### src/rtl/sudoku_io_pkg.sv
// -----------------------------------------------------------------------------
// sudoku_io_pkg
// Shared constants for the sudoku CPU I/O block: the memory-mapped I/O
// addresses, the push-button bit indices and the display payload type.
// -----------------------------------------------------------------------------
package sudoku_io_pkg;

    localparam int unsigned DATA_W  = 8;
    localparam int unsigned ADDR_W  = 8;
    localparam int unsigned NUM_BTN = 5;

    // I/O window occupies the top five byte addresses of data memory
    localparam logic [ADDR_W-1:0] IO_BTN    = 8'hFB;
    localparam logic [ADDR_W-1:0] IO_VAL    = 8'hFC;
    localparam logic [ADDR_W-1:0] IO_COMMIT = 8'hFD;
    localparam logic [ADDR_W-1:0] IO_COL    = 8'hFE;
    localparam logic [ADDR_W-1:0] IO_ROW    = 8'hFF;

    // Bit positions of the buttons within the BTN register
    localparam int unsigned BTN_CENTER = 0;
    localparam int unsigned BTN_LEFT   = 1;
    localparam int unsigned BTN_RIGHT  = 2;
    localparam int unsigned BTN_DOWN   = 3;
    localparam int unsigned BTN_UP     = 4;

    // Row/column/value display codes, moved as one unit on commit
    typedef struct packed {
        logic [DATA_W-1:0] row;
        logic [DATA_W-1:0] col;
        logic [DATA_W-1:0] val;
    } disp_t;

endpackage

### src/rtl/sudoku_io_btn_debounce.sv
// -----------------------------------------------------------------------------
// btn_debounce
// Single-button debouncer: two-flop synchronizer followed by a stability
// counter. The debounced level flips only after the synchronized level has
// differed from it for DB_CYCLES consecutive cycles.
// Ports:
//   clk    in   system clock
//   rst    in   asynchronous active-high reset
//   i_btn  in   raw asynchronous button level
//   o_db   out  debounced button level (registered)
// -----------------------------------------------------------------------------
module btn_debounce #(
    parameter int unsigned DB_CYCLES = 50000,
    parameter int unsigned DB_W      = 16
) (
    input  logic clk,
    input  logic rst,
    input  logic i_btn,
    output logic o_db
);

    localparam logic [DB_W-1:0] CNT_MAX = DB_W'(DB_CYCLES - 1);

    logic            r_sync1;
    logic            r_sync2;
    logic            r_db;
    logic [DB_W-1:0] r_cnt;

    // Synchronize, then count consecutive cycles of disagreement
    always_ff @(posedge clk or posedge rst) begin
        if (rst) begin
            r_sync1 <= 1'b0;
            r_sync2 <= 1'b0;
            r_db    <= 1'b0;
            r_cnt   <= '0;
        end else begin
            r_sync1 <= i_btn;
            r_sync2 <= r_sync1;
            if (r_sync2 != r_db) begin
                if (r_cnt == CNT_MAX) begin
                    r_db  <= ~r_db;
                    r_cnt <= '0;
                end else begin
                    r_cnt <= r_cnt + DB_W'(1);
                end
            end else begin
                r_cnt <= '0;
            end
        end
    end

    assign o_db = r_db;

endmodule

### src/rtl/sudoku_io.sv
// -----------------------------------------------------------------------------
// sudoku_io
// Memory-mapped I/O responder at data-memory addresses 0xFB..0xFF.
//   0xFB BTN (read-only, debounced buttons), 0xFC VAL, 0xFE COL, 0xFF ROW
//   shadows, 0xFD COMMIT (any write copies the shadows to the display).
// Ports:
//   clk, rst            system clock, asynchronous active-high reset
//   addr, we, wdata     data-memory bus access for this cycle
//   rdata, io_sel       combinational read data / I/O window select
//   btn                 raw asynchronous buttons
//   disp_row/col/val    committed display codes
//   disp_upd            one-cycle pulse after each commit
// Build option: SUDOKU_IO_BLINK_EN blinks disp_val using a BLINK_W-bit
// free-running divider that restarts on every commit.
// -----------------------------------------------------------------------------
module sudoku_io
    import sudoku_io_pkg::*;
#(
    parameter int unsigned DB_CYCLES = 50000,
    parameter int unsigned DB_W      = 16,
    parameter int unsigned BLINK_W   = 24
) (
    input  logic              clk,
    input  logic              rst,
    input  logic [ADDR_W-1:0] addr,
    input  logic              we,
    input  logic [DATA_W-1:0] wdata,
    output logic [DATA_W-1:0] rdata,
    output logic              io_sel,
    input  logic [NUM_BTN-1:0] btn,
    output logic [DATA_W-1:0] disp_row,
    output logic [DATA_W-1:0] disp_col,
    output logic [DATA_W-1:0] disp_val,
    output logic              disp_upd
);

    logic [NUM_BTN-1:0] w_btn_db;
    logic               w_commit;
    logic [DATA_W-1:0]  w_rdata;
    disp_t              r_shadow;
    disp_t              r_disp;
    logic               r_upd;

    // One debouncer per button
    for (genvar g = 0; g < NUM_BTN; g++) begin : g_db
        btn_debounce #(
            .DB_CYCLES (DB_CYCLES),
            .DB_W      (DB_W)
        ) u_db (
            .clk   (clk),
            .rst   (rst),
            .i_btn (btn[g]),
            .o_db  (w_btn_db[g])
        );
    end

    assign io_sel   = (addr >= IO_BTN);
    assign w_commit = we && (addr == IO_COMMIT);

    // Shadow capture and atomic commit to the display registers
    always_ff @(posedge clk or posedge rst) begin
        if (rst) begin
            r_shadow <= '0;
            r_disp   <= '0;
            r_upd    <= 1'b0;
        end else begin
            r_upd <= w_commit;
            if (we) begin
                case (addr)
                    IO_VAL:    r_shadow.val <= wdata;
                    IO_COL:    r_shadow.col <= wdata;
                    IO_ROW:    r_shadow.row <= wdata;
                    IO_COMMIT: r_disp       <= r_shadow;
                    default:   ;
                endcase
            end
        end
    end

    // Zero-cycle read path matching single-cycle data memory
    always_comb begin
        w_rdata = '0;
        case (addr)
            IO_BTN:  w_rdata = DATA_W'(w_btn_db);
            IO_VAL:  w_rdata = r_shadow.val;
            IO_COL:  w_rdata = r_shadow.col;
            IO_ROW:  w_rdata = r_shadow.row;
            default: w_rdata = '0;
        endcase
    end

    assign rdata    = w_rdata;
    assign disp_row = r_disp.row;
    assign disp_col = r_disp.col;
    assign disp_upd = r_upd;

`ifdef SUDOKU_IO_BLINK_EN
    logic [BLINK_W-1:0] r_blink;

    // Restarting on commit shows a fresh value for a full half period
    always_ff @(posedge clk or posedge rst) begin
        if (rst) begin
            r_blink <= '0;
        end else if (w_commit) begin
            r_blink <= '0;
        end else begin
            r_blink <= r_blink + BLINK_W'(1);
        end
    end

    assign disp_val = r_blink[BLINK_W-1] ? '0 : r_disp.val;
`else
    logic w_unused_blink;
    assign w_unused_blink = ^BLINK_W'(0);
    assign disp_val       = r_disp.val;
`endif

endmodule

### config.mk
export PLATFORM = asap7
export DESIGN_NAME = sudoku_io
export DESIGN_NICKNAME = d
export VERILOG_FILES = /design/src/rtl/sudoku_io_pkg.sv /design/src/rtl/sudoku_io_btn_debounce.sv /design/src/rtl/sudoku_io.sv
export SDC_FILE = /design/constraint.sdc
export NUM_CORES = 1
export LEC_CHECK = 0
export ABC_AREA = 0
export BUFFER_PORTS_ARGS = -buffer_cell BUFx2_ASAP7_75t_R
export CORE_MARGIN = 1
export CORE_UTILIZATION = 50
export CORNER = TC
export DETAILED_ROUTE_END_ITERATION = 12
export GPL_ROUTABILITY_DRIVEN = 0
export PLACE_DENSITY_LB_ADDON = 0.1
export SETUP_SLACK_MARGIN = 40.0
export SLEW_MARGIN = 20
export SYNTH_ARGS = -nofsm -noshare
export SYNTH_HDL_FRONTEND = slang
export SYNTH_SLANG_ARGS = --single-unit
### constraint.sdc
# times in ps, capacitances in fF
create_clock -name clk -period 400 [get_ports clk]
set_input_delay 40 -clock clk [delete_from_list [all_inputs] [get_ports clk]]
set_output_delay 40 -clock clk [all_outputs]
set_load 10 [all_outputs]
Yosys cells after proc, flatten, opt, wreduce, memory -nomap -nowiden
Index checks and enable logic that the tools add are counted.

operators by class
  add/subtract/negate cells = 5
  order comparisons = 1
  equality and inequality tests = 15
  mux-type cells = 11
  bitwise operators = 5
  reduce and logical (&&, ||, !) cells = 10

operator list
  kind                                                      number
  2-to-1 mux 16 bit                                         10
  adder 16 x 1 -> 16 bit, second input constant             5
  equality test 16 bit, second input constant               5
  equality test 8 bit, second input constant                5
  one-hot mux 8 bit (4 select lines)                        1
  AND reduction 2 bit                                       9
  greater-or-equal comparator 8 bit, second input constant  1
  != test 1 bit                                             5
  NOT 1 bit                                                 5
  logical AND 1 bit                                         1

storage, ports and cells
  register bits after elaboration = 144
  bits of input ports = 24
  output and inout bits = 34
  logic and storage cells = 74

Depth between registers and ports, before layout
Gate-level depths: netlist (run 1).

  depth after elaboration = 3
  mapped depth = 7
  mapped depth without buffers = 4

By module
Synthesis (run 1) repeated with hierarchy kept, for this count alone.

second synthesis, totals
  cell total of the unflattened synthesis = 691
  area, all modules = 105.311 um2

by module, submodules not included
  module        instances  cells an instance  area each (um2)  seq. area each (um2)
  btn_debounce  5          88                 13.822           7.203
  sudoku_io     1          251                36.202           18.575

Worst setup path before layout (run 1)
Ideal clock, no wire load.

  path type = reg-to-reg
  start = register g_db[0].u_db.r_cnt[0]
  end = register g_db[0].u_db.r_cnt[15]
  arrival time = 249.0 ps
  data required time = 378.3 ps
  path slack = 129.3 ps
  stages on the path, launching flop included = 7
  buffers on the path = 2
  clock period less this slack = 270.7 ps
  path through = DFFASRHQNx1 OR5x1 BUFx3 OR4x1 BUFx3 OAI21x1 AND4x2

on the way
  cells in the longest elaborated chain, start to end = 3
  elaborated cells between the ends (all ways) = 4

RTL lines
  item                                                            RTL line                                                    RTL
  from (decl)                                                     sudoku_io_btn_debounce.sv:27                                logic [DB_W-1:0] r_cnt;
  from (signal assigned)                                          sudoku_io_btn_debounce.sv:44                                r_cnt <= r_cnt + DB_W'(1);
  adder 16 x 1 -> 16 bit or equality test 16 bit (tied branches)  sudoku_io_btn_debounce.sv:44, sudoku_io_btn_debounce.sv:40
  2-to-1 mux 16 bit *                                             sudoku_io_btn_debounce.sv:40                                if (r_cnt == CNT_MAX) begin
  2-to-1 mux 16 bit *                                             sudoku_io_btn_debounce.sv:39                                if (r_sync2 != r_db) begin

Mark *: on every way between the ends. The rest lies on a longest branch, timed or not.
A chain may end at the register's enable or synchronous reset.

Final worst setup path (run 1)
  start = register r_shadow[13] in the netlist's numbering
  end = output rdata[5]

on the way
  cells in the longest elaborated chain, start to end = 1

RTL lines
  item                                RTL line         RTL
  from (decl)                         sudoku_io.sv:40  disp_t r_shadow;
  one-hot mux 8 bit (4 select lines)  sudoku_io.sv:83  case (addr)
  to (decl)                           sudoku_io.sv:28  output logic [DATA_W-1:0] rdata,

Every way passes these cells.

==> results.md, run 1 <==
- Counting buffers and inverters, the worst setup path is 4 cells deep.
- The synthesized design contains 144 register bits.
- The placeable core region is a little over 200 um^2.
- The detail route stage leaves a number of antenna-violating nets equal to 0.
- After detailed routing, the average wire length per cell comes to between 1.5 and 2 um.
- For the pin with the worst max-slew slack, the measured transition is 148 ps.
- Before antenna repair, the detailed router went through 4 iterations.
- The die is 16.5 um wide.
- For the worst setup path, the data arrival time is 274 ps.
- The number of buffer and inverter stages on the critical path is 1.
- The first routing iteration left 210 violations.
- Dividing the detail-routed via count by the number of cells gives between 6 and 7.
- The number of filler cells placed in the layout is 1,075.
- The delay of the slowest cell on the worst path is 71 ps.
- The final worst-path cycle share is 78.5%.
- Row generation in the floorplan step produced 53 rows.
- CTS placed an instance of BUFx4_ASAP7_75t_R at the clock tree root.
- The netlist uses 34 different library cells.
- The startpoint type of the worst setup path is a register.
- The number of maximum-capacitance constraint violations is 0.
- In this run the count of I/O pins placed on the die edge is 58.
- The standby leakage power is about 88 nW.
- The worst-case setup margin in the final layout is 86.1 ps.
- The first-pass GRT wire length is ~3000 um.
- The number of global-route vias before repair is 6,439.
- The power share of the clock group is about half.
- The clock skew is 5.20 ps.
- Based on the critical path, the design can be clocked at up to roughly 3.2 GHz.
- The tightest slew margin relative to the limit is 53.6%.
- The number of instances resized during post-cts repair is 0.
- The synthesized netlist occupies a cell area of between 100 and 150 um^2.
- After synthesis, the mean cell area works out to 0.153 um^2.
- The critical path data required time is 360 ps.
- The area occupied by multi-input gates is 44.1 um^2.
- The library cells used most frequently in the layout, excluding fill and tap cells, are DFFASRHQNx1_ASAP7_75t_R, TIEHIx1_ASAP7_75t_R, BUFx2_ASAP7_75t_R.
- For this run, the post-layout net count is 941.
- After detailed routing, no signal wire sits above M5.
- The flow ran to the end, and the final reports show no timing, DRC or antenna violations.
- Of the synthesized area, sequential elements account for 51.9%.
- The M2 wire length is 721 um.
- The maximum count of clock buffers along a single path is 2.
- The total global routing track utilization is 8.74%.
- TritonCTS built the clock tree.
- Detailed routing inserted a total of approximately 7,000 vias.
- The switching share of total power is 31.6%.
- The peak supply drop is 0.00284 V.
- The analysis attributes to net switching a power of between 0.0002 and 0.0003 W.
- The deepest level of the CTS H-tree is 4.
- Before CTS, the worst setup slack after placement is slightly above 100 ps.
- The floorplan die area is 272 um^2.
- The final layout contains routed wiring with a total length of roughly 1900 um.
- Per report_power, the combinational group accounts for 13.3% of the total.
- The M3 wire length is 912 um.
- The setup violation total in the final timing report is 0.
- The maximum number of pins on one net before global-route repair is 95.
- The number of clock buffers added by TritonCTS is 17.
- The slowest cell on the critical path is DFFASRHQNx1_ASAP7_75t_R.
- The tightest min-delay check is of the primary input to asynchronous set/reset pin type.
- The die is 16.5 um tall.
- The total length of routed M4 wires is 189 um.
- The total grt overflow is 0.
- For this design, the sink count on the clock tree is 144.
- The flip-flop and latch area is 54.6 um^2.
- The area share of the largest cell type after synthesis is 51.9%.
- The critical path class is register to primary output.
- Adding up every negative setup slack in the final design gives 0 ps.
- The initial utilization of the core area, before any placement, comes to 50.8%.
- The later pin in the worst-skew pair is clocked with a latency of around 84 ps.
- The DRC violations left is 0.
- The worst path needs 314 ps of the cycle, external delays included.
- 0 antenna diodes ended up in the layout.
- The final number of hold-violating endpoints came to 0.
- The cell that appears most often on the critical path is OA211x2_ASAP7_75t_R.
- Yosys attributes the largest share of cell area to DFFASRHQNx1_ASAP7_75t_R, NAND2x1_ASAP7_75t_R, OA21x2_ASAP7_75t_R, INVx1_ASAP7_75t_R, AND3x1_ASAP7_75t_R.
- The most area-hungry cell type in the Yosys netlist is DFFASRHQNx1_ASAP7_75t_R.
- Counting every instance in the synthesized netlist gives 687.
- The area growth from synthesis to layout is 18.3%.
- Power spread over the standard cell area amounts to 6500 mW/mm^2.
- The cell type group with the largest total delay on the critical path is flip-flops.
- The number of synthesis warnings is 1.
- The critical-path maximum fanout is 3.
- Detailed placement ended at an HPWL of 1340 um.
- The sequential share of power is 36.8%.
- The max-slew violation count was 0.
- The worst setup path is captured at a primary output.
- The CTS clock-pin slew for the worst setup and hold paths is between 15 and 20 ps.
- Setup repair after global routing left no endpoint under its margin.
- Cell internal power was estimated by the tool at 0.000553 W.
- Traced cell by cell, the critical path runs through NAND2x1, OA211x2, OA211x2, BUFx2.
- The share of layout cells above drive strength 1 is between 30% and 40%.
- The count of input and output buffers is 57.
- The number of cells on the worst reg-to-reg path is 4.
==> registers in the layout, indices dropped and copies added, names as in the netlist <==
register and cells:
g_db.u_db.r_cnt 80, r_shadow 24, disp_col 8, disp_row 8
disp_val 8, g_db.u_db.o_db 5, g_db.u_db.r_sync1 5, g_db.u_db.r_sync2 5
disp_upd 1
==> synthesized netlist by cell type <==
| library cell | n |
|---|---|
| AND2x2_ASAP7_75t_R | 17 |
| AND3x1_ASAP7_75t_R | 44 |
| AND3x2_ASAP7_75t_R | 1 |
| AND4x1_ASAP7_75t_R | 17 |
| AND4x2_ASAP7_75t_R | 2 |
| AND5x1_ASAP7_75t_R | 5 |
| AND5x2_ASAP7_75t_R | 2 |
| AO21x1_ASAP7_75t_R | 10 |
| AO31x2_ASAP7_75t_R | 2 |
| AOI21x1_ASAP7_75t_R | 8 |
| BUFx2_ASAP7_75t_R | 16 |
| BUFx3_ASAP7_75t_R | 8 |
| BUFx4f_ASAP7_75t_R | 2 |
| BUFx6f_ASAP7_75t_R | 3 |
| DFFASRHQNx1_ASAP7_75t_R | 144 |
| INVx1_ASAP7_75t_R | 89 |
| NAND2x1_ASAP7_75t_R | 73 |
| NAND3x1_ASAP7_75t_R | 2 |
| NOR2x1_ASAP7_75t_R | 7 |
| NOR3x1_ASAP7_75t_R | 7 |
| OA211x2_ASAP7_75t_R | 10 |
| OA21x2_ASAP7_75t_R | 58 |
| OA31x2_ASAP7_75t_R | 2 |
| OAI21x1_ASAP7_75t_R | 26 |
| OAI22x1_ASAP7_75t_R | 5 |
| OR2x2_ASAP7_75t_R | 30 |
| OR3x1_ASAP7_75t_R | 27 |
| OR3x2_ASAP7_75t_R | 1 |
| OR4x1_ASAP7_75t_R | 31 |
| OR4x2_ASAP7_75t_R | 2 |
| OR5x1_ASAP7_75t_R | 13 |
| TIEHIx1_ASAP7_75t_R | 1 |
| XNOR2x2_ASAP7_75t_R | 9 |
| XOR2x2_ASAP7_75t_R | 13 |
==> power by group through the flow <==
stage | clock network [W] | registers (W) | logic (W)
global route | 0.000422 | 0.000299 | 0.000113
global placement | 0 | 0.000304 | 0.000101
detailed placement | 0 | 0.000304 | 0.000102
finish | 0.000404 | 0.000298 | 0.000108
floorplan | 0 | 0.000302 | 0.0000844
CTS | 0.000409 | 0.000298 | 0.000107
==> worst register-to-register path: cells and delay by family (launching register included) <==
kind | cells | stage delay (ps)
AND/OR/NAND/NOR | 2 | 139
AO/OA/AOI/OAI | 2 | 78
flip-flops | 1 | 77
==> metal layers <==
| layer | vias up | track usage, % |
|---|---|---|
| M7 | - | 0 |
| M6 | 0 | 0 |
| M5 | 0 | 2.37 |
| M4 | 42 | 2.40 |
| M3 | 395 | 17.0 |
| M2 | 3931 | 21.3 |
| M1 | 2655 | - |
==> logic make-up after synthesis <==
family                 after synthesis  share of synthesized area (%)
other                                1                         0.0416
flip-flops                         144                           51.9
AND/OR/NAND/NOR                    281                           25.7
buffers and inverters              118                           6.11
XOR/XNOR                            22                           3.36
AO/OA/AOI/OAI                      121                           12.9
==> final cells by class <==
class / count / area share, %
flip-flops and latches: 144 / 43.9
multi-input cells: 424 / 35.4
repair buffers: 97 / 5.87
tie cells: 144 / 5.06
clock buffers: 22 / 3.40
inverters: 89 / 3.16
well taps: 106 / 2.48
clock inverters: 10 / 0.726
==> what timing repair did <==
| action | CTS | global route |
|---|---|---|
| hold buffers | 32 | 4 |
| setup buffers | 0 | 0 |
| hold endpoints to repair | 80 | 11 |
==> metrics by stage <==
stage / util [%] / total power [W] / area, um^2 / hold WS [ps] / cells
finish: 60.1 / 0.000809 / 124 / 7.53 / 1036
global route: 60.1 / 0.000834 / 124 / 2.18 / 1036
CTS: 60.0 / 0.000814 / 124 / 0.0308 / 1032
detailed placement: 56.4 / 0.000406 / 117 / 45.5 / 968
global placement: 56.4 / 0.000405 / 117 / 45.5 / 968
floorplan: - / 0.000387 / 111 / 29.6 / 830
==> path summary, 6_finish.rpt <==
kind	startpoint	endpoint	slack, ps
setup reg to reg	g_db[1].u_db.r_cnt[0]$_DFF_PP0_	g_db[1].u_db.r_cnt[14]$_DFF_PP0_	98
min in group clk	btn[1]	g_db[1].u_db.r_sync1$_DFF_PP0_	8
hold / removal	rst	g_db[1].u_db.r_sync1$_DFF_PP0_	8
setup / recovery	r_shadow[13]$_DFFE_PP0P_	rdata[5]	86
max in group asynchronous	rst	r_shadow[7]$_DFFE_PP0P_	261
hold reg to reg	g_db[4].u_db.r_sync1$_DFF_PP0_	g_db[4].u_db.r_sync2$_DFF_PP0_	43
Note: power is estimated with default switching activity, not from simulation.
==> run 2: changes to the inputs <==
- clock period: 400 -> 290 ps (I/O delays scaled with it)
==> results.md, run 2 (synthesis results as in run 1) <==
- The CTS sink count is roughly 140.
- The routed design uses roughly 1000 um of M3 wire.
- In the layout the commonest cells are DFFASRHQNx1_ASAP7_75t_R, TIEHIx1_ASAP7_75t_R, INVx1_ASAP7_75t_R.
- STA puts the critical path data required time at roughly 260 ps.
- CTS built an H-tree with a depth of 4.
- VDD sags by at most ~0.0042 V.
- The total power is 0.00115 W.
- In this run the worst hold path is classified as primary input to asynchronous set/reset pin.
- The standard-cell row count is 53.
- The M2 wire length is ~770 um.
- The worst register-to-register path has a setup slack of 36 ps.
- Entering global routing, the biggest net connects a little over 50 pins.
- The fmax is 3.53 GHz.
- The max-slew violation count is 0.
- The clock period could shrink to 283 ps.
- The floorplan die height is 16.5 um.
- The number of iterations in the first detailed-routing pass is 4.
- The largest registers in the layout are g_db.u_db.r_cnt (80), r_shadow (24).
- Detailed routing placed a total of about 190 um of wire on M4.
- Dividing total power by cell area gives a power density of ~8600 mW/mm^2.
- Global routing used between 9 and 10% of the available tracks.
- Setup repair after global routing could not meet its margin everywhere.
- The count of input and output buffers is 57.
- The final layout contains 1,030 nets.
- Relative to the synthesized area, the layout overhead comes to 26.8%.
- The final worst-path cycle share is 97.6%.
- The average wire length per cell after detail routing is 1.77 um.
- The number of inserted diodes is 0.
- The run finished with clean final reports.
- The share of layout cells above drive strength 1 is ~37%.
- The flip-flop count of the largest register after layout is 80.
- In this design, the stage delay of the slowest critical-path cell is 65 ps.
- The standby leakage power is between 100 and 150 nW.
- The signal on the critical path passes through NAND2x1, OA211x2, OA211x2, BUFx6f.
- The tightest slew margin relative to the limit is a little over three fifths.
- TritonCTS built the clock tree.
- In this run, the number of DRC markers left after iteration 0 of detailed routing was approximately 200.
- After detailed routing, the number of vias per cell comes to 6.70.
- The cell family contributing the most delay on the critical path is compound AO/OA/AOI/OAI gates.
- Of all nets on the critical path, the largest fanout is 2.
- The slowest cell on the critical path is DFFASRHQNx1_ASAP7_75t_R.
- The critical path in this run is classified as register to primary output.
- The initial utilization of the core area, before any placement, comes to roughly half.
- The startpoint type of the worst setup path is a register.
- The post-route antenna net violation count is 0.
- Counting flops per register, the top entry is g_db.u_db.r_cnt.
- Summing over every cut layer, the via total after detailed routing is roughly 7,500.
- Once layout is complete, the utilization of the core stands at 64.4%.
- The worst setup path is captured at a primary output.
- Max-cap violations in this run came to 0.
- The clock passes through at most 2 buffers.
- 58 I/O pins were placed.
- The transition time at the pin with the least slew margin is 120 ps.
- The final number of hold-violating endpoints is 0.
- The DRC violations left is 0.
- The die covers 272 um^2.
- After clock tree synthesis, the clock-pin slew on the worst setup and hold paths is 16 ps.
- The width of the die is approximately 17 um.
- The tree is rooted in a BUFx4_ASAP7_75t_R.
- In this design, the critical path's most frequently occurring cell is OA211x2_ASAP7_75t_R.
- Together, buffers and inverters on the worst path number 1.
- The first-pass GRT wire length is roughly 3200 um.
- After floorplanning, the core was sized to cover a little over 200 um^2.
- The clock reaches the later pin of the worst-skew pair after 86 ps.
- The number of clock buffers added by TritonCTS is 17.
- The setup violation total in the final timing report is 0.
- The number of global-route vias before repair is around 6,900.
- Detailed placement finished with a half-perimeter wire length of ~1400 um.
- Across the routed clock network, the largest skew measured is 6.71 ps.
- The sum of routed wire length over all layers is 1990 um.
- Data on the critical path arrives at its endpoint at 254 ps.
- The total grt overflow is 0.
run 2: layer usage:
layer  up-vias  global-route usage, %  share of wire [%]
M7           -                      0                  0
M6           0                      0                  0
M5           0                   1.81                1.7
M4          33                   2.70                9.3
M3         374                   18.2                 50
M2        4291                   22.2                 39
M1        2830                      -                  -
run 2: layout make-up:
class                   count  area (um^2)
clock buffers              24         4.68
multi-input cells         424         44.5
well taps                 106         3.09
clock inverters             7        0.554
inverters                  89         3.94
flip-flops and latches    144         54.6
fillers                  1145         73.7
tie cells                 144         6.30
repair buffers            186         15.8
run 2: worst reg2reg max path: stages (launching register included):
cell	delay, ps
DFFASRHQNx1_ASAP7_75t_R	61
OR5x1_ASAP7_75t_R	58
BUFx3_ASAP7_75t_R	26
OR3x1_ASAP7_75t_R	37
XNOR2x2_ASAP7_75t_R	33
AND2x2_ASAP7_75t_R	19
run 2: stage by stage:
step           cells  setup WS [ps]  instance area [um^2]  setup TNS (ps)  hold slack (ps)
4_1_cts         1097           6.00                   131               0             3.06
3_3_place_gp     997           25.9                   119               0             34.4
6_report        1124           6.86                   133               0             3.10
5_1_grt         1124          -3.34                   133           -3.81             2.78
3_5_place_dp     997           20.5                   119               0             34.5
2_1_floorplan    830           19.3                   112               0             18.6
run 2: path summary, 6_finish.rpt:
check / to / cells after the start / startpoint
worst max-delay path: rdata[7] / 4 / r_shadow[15]$_DFFE_PP0P_
worst min-delay path: g_db[0].u_db.r_sync1$_DFF_PP0_ / 4 / rst
worst max register to register: g_db[0].u_db.r_cnt[11]$_DFF_PP0_ / 5 / g_db[0].u_db.r_cnt[6]$_DFF_PP0_
worst min register to register: g_db[4].u_db.r_sync2$_DFF_PP0_ / 1 / g_db[4].u_db.r_sync1$_DFF_PP0_
max in group asynchronous: g_db[4].u_db.r_cnt[5]$_DFF_PP0_ / 5 / rst
min in group clk: r_shadow[12]$_DFFE_PP0P_ / 4 / wdata[4]
run 2: what timing repair did:
action	CTS	global route
setup buffers	31	27
hold buffers	38	0
endpoints found under the setup margin	43	37
gates resized for setup	29	3
hold endpoints to repair	76	0
pin swaps	26	28
run 2: power breakdown:
| part | total, W | switching [W] | internal, W |
|---|---|---|---|
| Combinational | 0.000174 | 0.000104 | 0.0000699 |
| Clock | 0.000569 | 0.000230 | 0.000339 |
| Sequential | 0.000404 | 0.0000122 | 0.000392 |
| Total | 0.00115 | 0.000346 | 0.000801 |
==> run 3: changes to the inputs <==
- CORE_UTILIZATION: 50 -> 59
- SYNTH_HIERARCHICAL: not set -> 1
- SYNTH_MINIMUM_KEEP_SIZE: not set -> 0
==> results.md, run 3 <==
- Dividing the synthesized area by the synthesized cell count gives 0.152 um^2.
- Using the TritonRoute via totals, the vias-per-cell ratio works out to 6.76.
- The register with the most flip-flops in the layout has 80 of them.
- The average wire length per cell after detail routing is 1.74 um.
- The standby leakage power is 107 nW.
- The maximum count of clock buffers along a single path is 2.
- The kind of end point of the critical path is a primary output.
- On the worst path, the slowest cell contributes a delay of approximately 62 ps.
- The number of antenna diodes in the final layout is 0.
- The area overhead of the layout relative to synthesis is 25.3%.
- IR analysis of the VDD net gives a maximum drop of roughly 0.0053 V.
- The CTS tree is done.
- The first-pass GRT wire length is 3230 um.
- Setup repair after global routing could not meet its margin everywhere.
- The routed design uses 1050 um of M3 wire.
- Setup violations remaining at the end of the flow were counted as 0.
- The power per unit of standard cell area is 8490 mW/mm^2.
- At the worst endpoint, the required time is between 200 and 300 ps.
- The floorplan die area is 236 um^2.
- Total power for the finished layout comes to 0.00112 W.
- The area share of the largest cell type after synthesis is 51.8%.
- The Yosys step of the flow raised 37 warnings.
- Measured in cells, the most critical reg-to-reg path has a length of 4.
- The tightest slew margin relative to the limit is 47.8%.
- On the final layout, the worst clock skew is about 7.3 ps.
- The area occupied by multi-input gates is ~43 um^2.
- The number of iterations in the first detailed-routing pass is 4.
- The final number of hold-violating endpoints is 0.
- By area the synthesized netlist is led by DFFASRHQNx1_ASAP7_75t_R, NAND2x1_ASAP7_75t_R, OA21x2_ASAP7_75t_R, INVx1_ASAP7_75t_R, OAI21x1_ASAP7_75t_R.
- After routing, the total negative slack on setup checks comes to 0 ps.
- The critical path class is register to primary output.
- In the final layout, the registers with the most flip-flops are g_db.u_db/r_cnt (80), r_shadow (24).
- The detail route stage leaves a number of antenna-violating nets equal to 0.
- The total length of routed M4 wires is ~180 um.
- At the pin with the least slew margin, the transition time is around 170 ps.
- The DRC violations left is 0.
- The detailed router finished its first iteration with 164 violations.
- Once placement completed, the tool counted placed cells totaling approximately 990.
- Counting flops per register, the top entry is g_db.u_db/r_cnt.
- The number of global-route vias before repair is 7,050.
- The total global routing track utilization is 10.5%.
- The startpoint type of the worst setup path is a register.
- The worst register-to-register path ends at g_db[2].u_db/r_cnt[14]$_DFF_PP0_.
- After legalization and detailed placement, the total HPWL measured 1360 um.
- The count of input and output buffers is 57.
- Entering global routing, the biggest net connects 36 pins.
- For the finished layout, the period the worst path requires is between 200 and 300 ps.
- In this run the worst hold path is classified as primary input to asynchronous set/reset pin.
- The startpoint of the most critical register-to-register path is g_db[2].u_db/r_cnt[1]$_DFF_PP0_.
- The region available for standard cell placement spans approximately 180 um^2.
- The later pin in the worst-skew pair is clocked with a latency of 85 ps.
- Of the cells placed in the final design, the portion with a size suffix greater than 1 is between 30% and 40%.
- The deepest level of the CTS H-tree is 4.
- Summing all flip-flop and latch instances after layout gives 54.6 um^2.
- Measured along the x axis, the die boundary spans 15.4 um.
- Walking the worst path, the cells encountered are AND2x2, AO21x1, OA22x2, NOR2x1, BUFx6f.
- In the layout the commonest cells are DFFASRHQNx1_ASAP7_75t_R, TIEHIx1_ASAP7_75t_R, INVx1_ASAP7_75t_R.
- The number of synthesized register bits is 144.
- In this run the worst path has a maximum fanout of 2.
- For the worst setup path, the data arrival time is 260 ps.
- In this run the register-to-register setup slack is roughly 21 ps.
- The flow ran to the end, and the final reports show no timing, DRC or antenna violations.
- In this run the worst setup path begins at r_shadow[15]$_DFFE_PP0P_.
- By count the netlist is led by DFFASRHQNx1_ASAP7_75t_R, INVx1_ASAP7_75t_R, NAND2x1_ASAP7_75t_R.
- In this run the clock root is driven by a BUFx4_ASAP7_75t_R.
- The M2 wire length is 663 um.
- The cell with the most instances after synthesis is DFFASRHQNx1_ASAP7_75t_R.
- The timing endpoint of the critical path is rdata[7].
- The total grt overflow is 0.
- TritonCTS created 17 clock buffers.
- After the last flow step, the layout net total stands at ~1,000.
- After clock tree synthesis, the clock-pin slew on the worst setup and hold paths is around 16 ps.
- The sum of routed wire length over all layers is 1930 um.
- Dividing the final minimum period by the clock period gives 99.6%.
- Timing would allow up to 3.46 GHz.
- The cell count after synthesis is ~690.
- The number of filler cells placed in the layout is 820.
- The CTS sink count is 144.
- The post-synthesis instance area is roughly 110 um^2.
- For this block, the via count after detailed routing is 7,533.
- The floorplan die height is between 15 and 20 um.
- Row generation in the floorplan step produced 49 rows.
- Summed over all instances, the cell type with the most area after synthesis is DFFASRHQNx1_ASAP7_75t_R.
- The share of the Yosys chip area taken by registers is 51.8%.
- just under 60 I/O pins were placed.
- The prevailing post-synth register cell is DFFASRHQNx1_ASAP7_75t_R.
- The synthesized netlist contains 34 unique library cells.
- The max-slew violation count is 0.
- Once layout is complete, the cells apart from fillers number about 1,100.
- The slowest cell on the critical path is DFFASRHQNx1_ASAP7_75t_R.
- The number of maximum-capacitance constraint violations is 0.
- The starting density of the core is 59.9%.
- After synthesis, the share of flip-flops with an asynchronous set or reset is 100%.
==> run 3: metal layers <==
metal  share of wire (%)  vias up  GRT usage, %
M5                   2.1        0          2.50
M6                     0        0             0
M1                     -     2829             -
M2                    34     4202          23.0
M3                    54      445          22.6
M7                     0        -             0
M4                   9.5       57          3.22
==> run 3: cells by family after synthesis <==
group	synth area share, %
xor gates and xnor gates	3.12
and+or+nand+nor	26.3
buffers and inverters	6.95
AOI/OAI and AO/OA	11.6
DFF	51.8
other	0.249
==> run 3: what timing repair did <==
action | CTS | global route
hold buffers | 40 | 0
setup buffers | 37 | 13
pin swaps | 37 | 37
gates resized for setup | 28 | 1
hold endpoints to repair | 125 | 0
endpoints found under the setup margin | 62 | 59
==> run 3: worst min path at each step <==
| stage | endpoint | slack, ps | cells after the start |
|---|---|---|---|
| floorplan | g_db[0].u_db/r_sync1$_DFF_PP0_ | 19 | 0 |
| finish | disp_val[0]$_DFFE_PP0P_ | 3 | 4 |
| global route | r_shadow[23]$_DFFE_PP0P_ | 0.005 | 4 |
| global placement | g_db[4].u_db/r_sync1$_DFF_PP0_ | 34 | 1 |
| CTS | disp_row[7]$_DFFE_PP0P_ | 2 | 4 |
| detailed placement | g_db[3].u_db/r_sync1$_DFF_PP0_ | 34 | 1 |
==> run 3: power by group <==
group | switching (W) | leakage (nW) | total, W | internal (W)
logic | 0.000100 | 77.7 | 0.000164 | 0.0000633
clock network | 0.000227 | 7.19 | 0.000548 | 0.000321
registers | 0.0000113 | 22.1 | 0.000409 | 0.000397
total | 0.000339 | 107 | 0.00112 | 0.000781
==> run 3: area by class of cell <==
type | instances | area share (%)
Sequential cell | 144 | 41.4
Multi-Input combinational cell | 410 | 32.7
Timing Repair Buffer | 185 | 11.8
Tie cell | 144 | 4.77
Inverter | 103 | 3.42
Clock buffer | 23 | 3.34
Tap cell | 98 | 2.17
Clock inverter | 7 | 0.453
==> run 3: worst max-delay path, delay by kind of cell (launching register included) <==
family | cells | cell delay [ps]
flip-flops | 1 | 62
AND/OR/NAND/NOR | 2 | 39
buffers and inverters | 1 | 25
AO/OA/AOI/OAI | 2 | 48
==> run 3: metrics by stage <==
stage	area [um^2]	utilization [%]	hold WS [ps]	setup slack, ps
2_1_floorplan	111	-	18.6	13.6
3_3_place_gp	119	67.7	34.5	14.0
3_5_place_dp	119	67.7	34.5	7.45
4_1_cts	131	74.4	2.26	0.116
5_1_grt	132	75.1	0.00547	-8.28
6_report	132	75.1	2.60	1.27
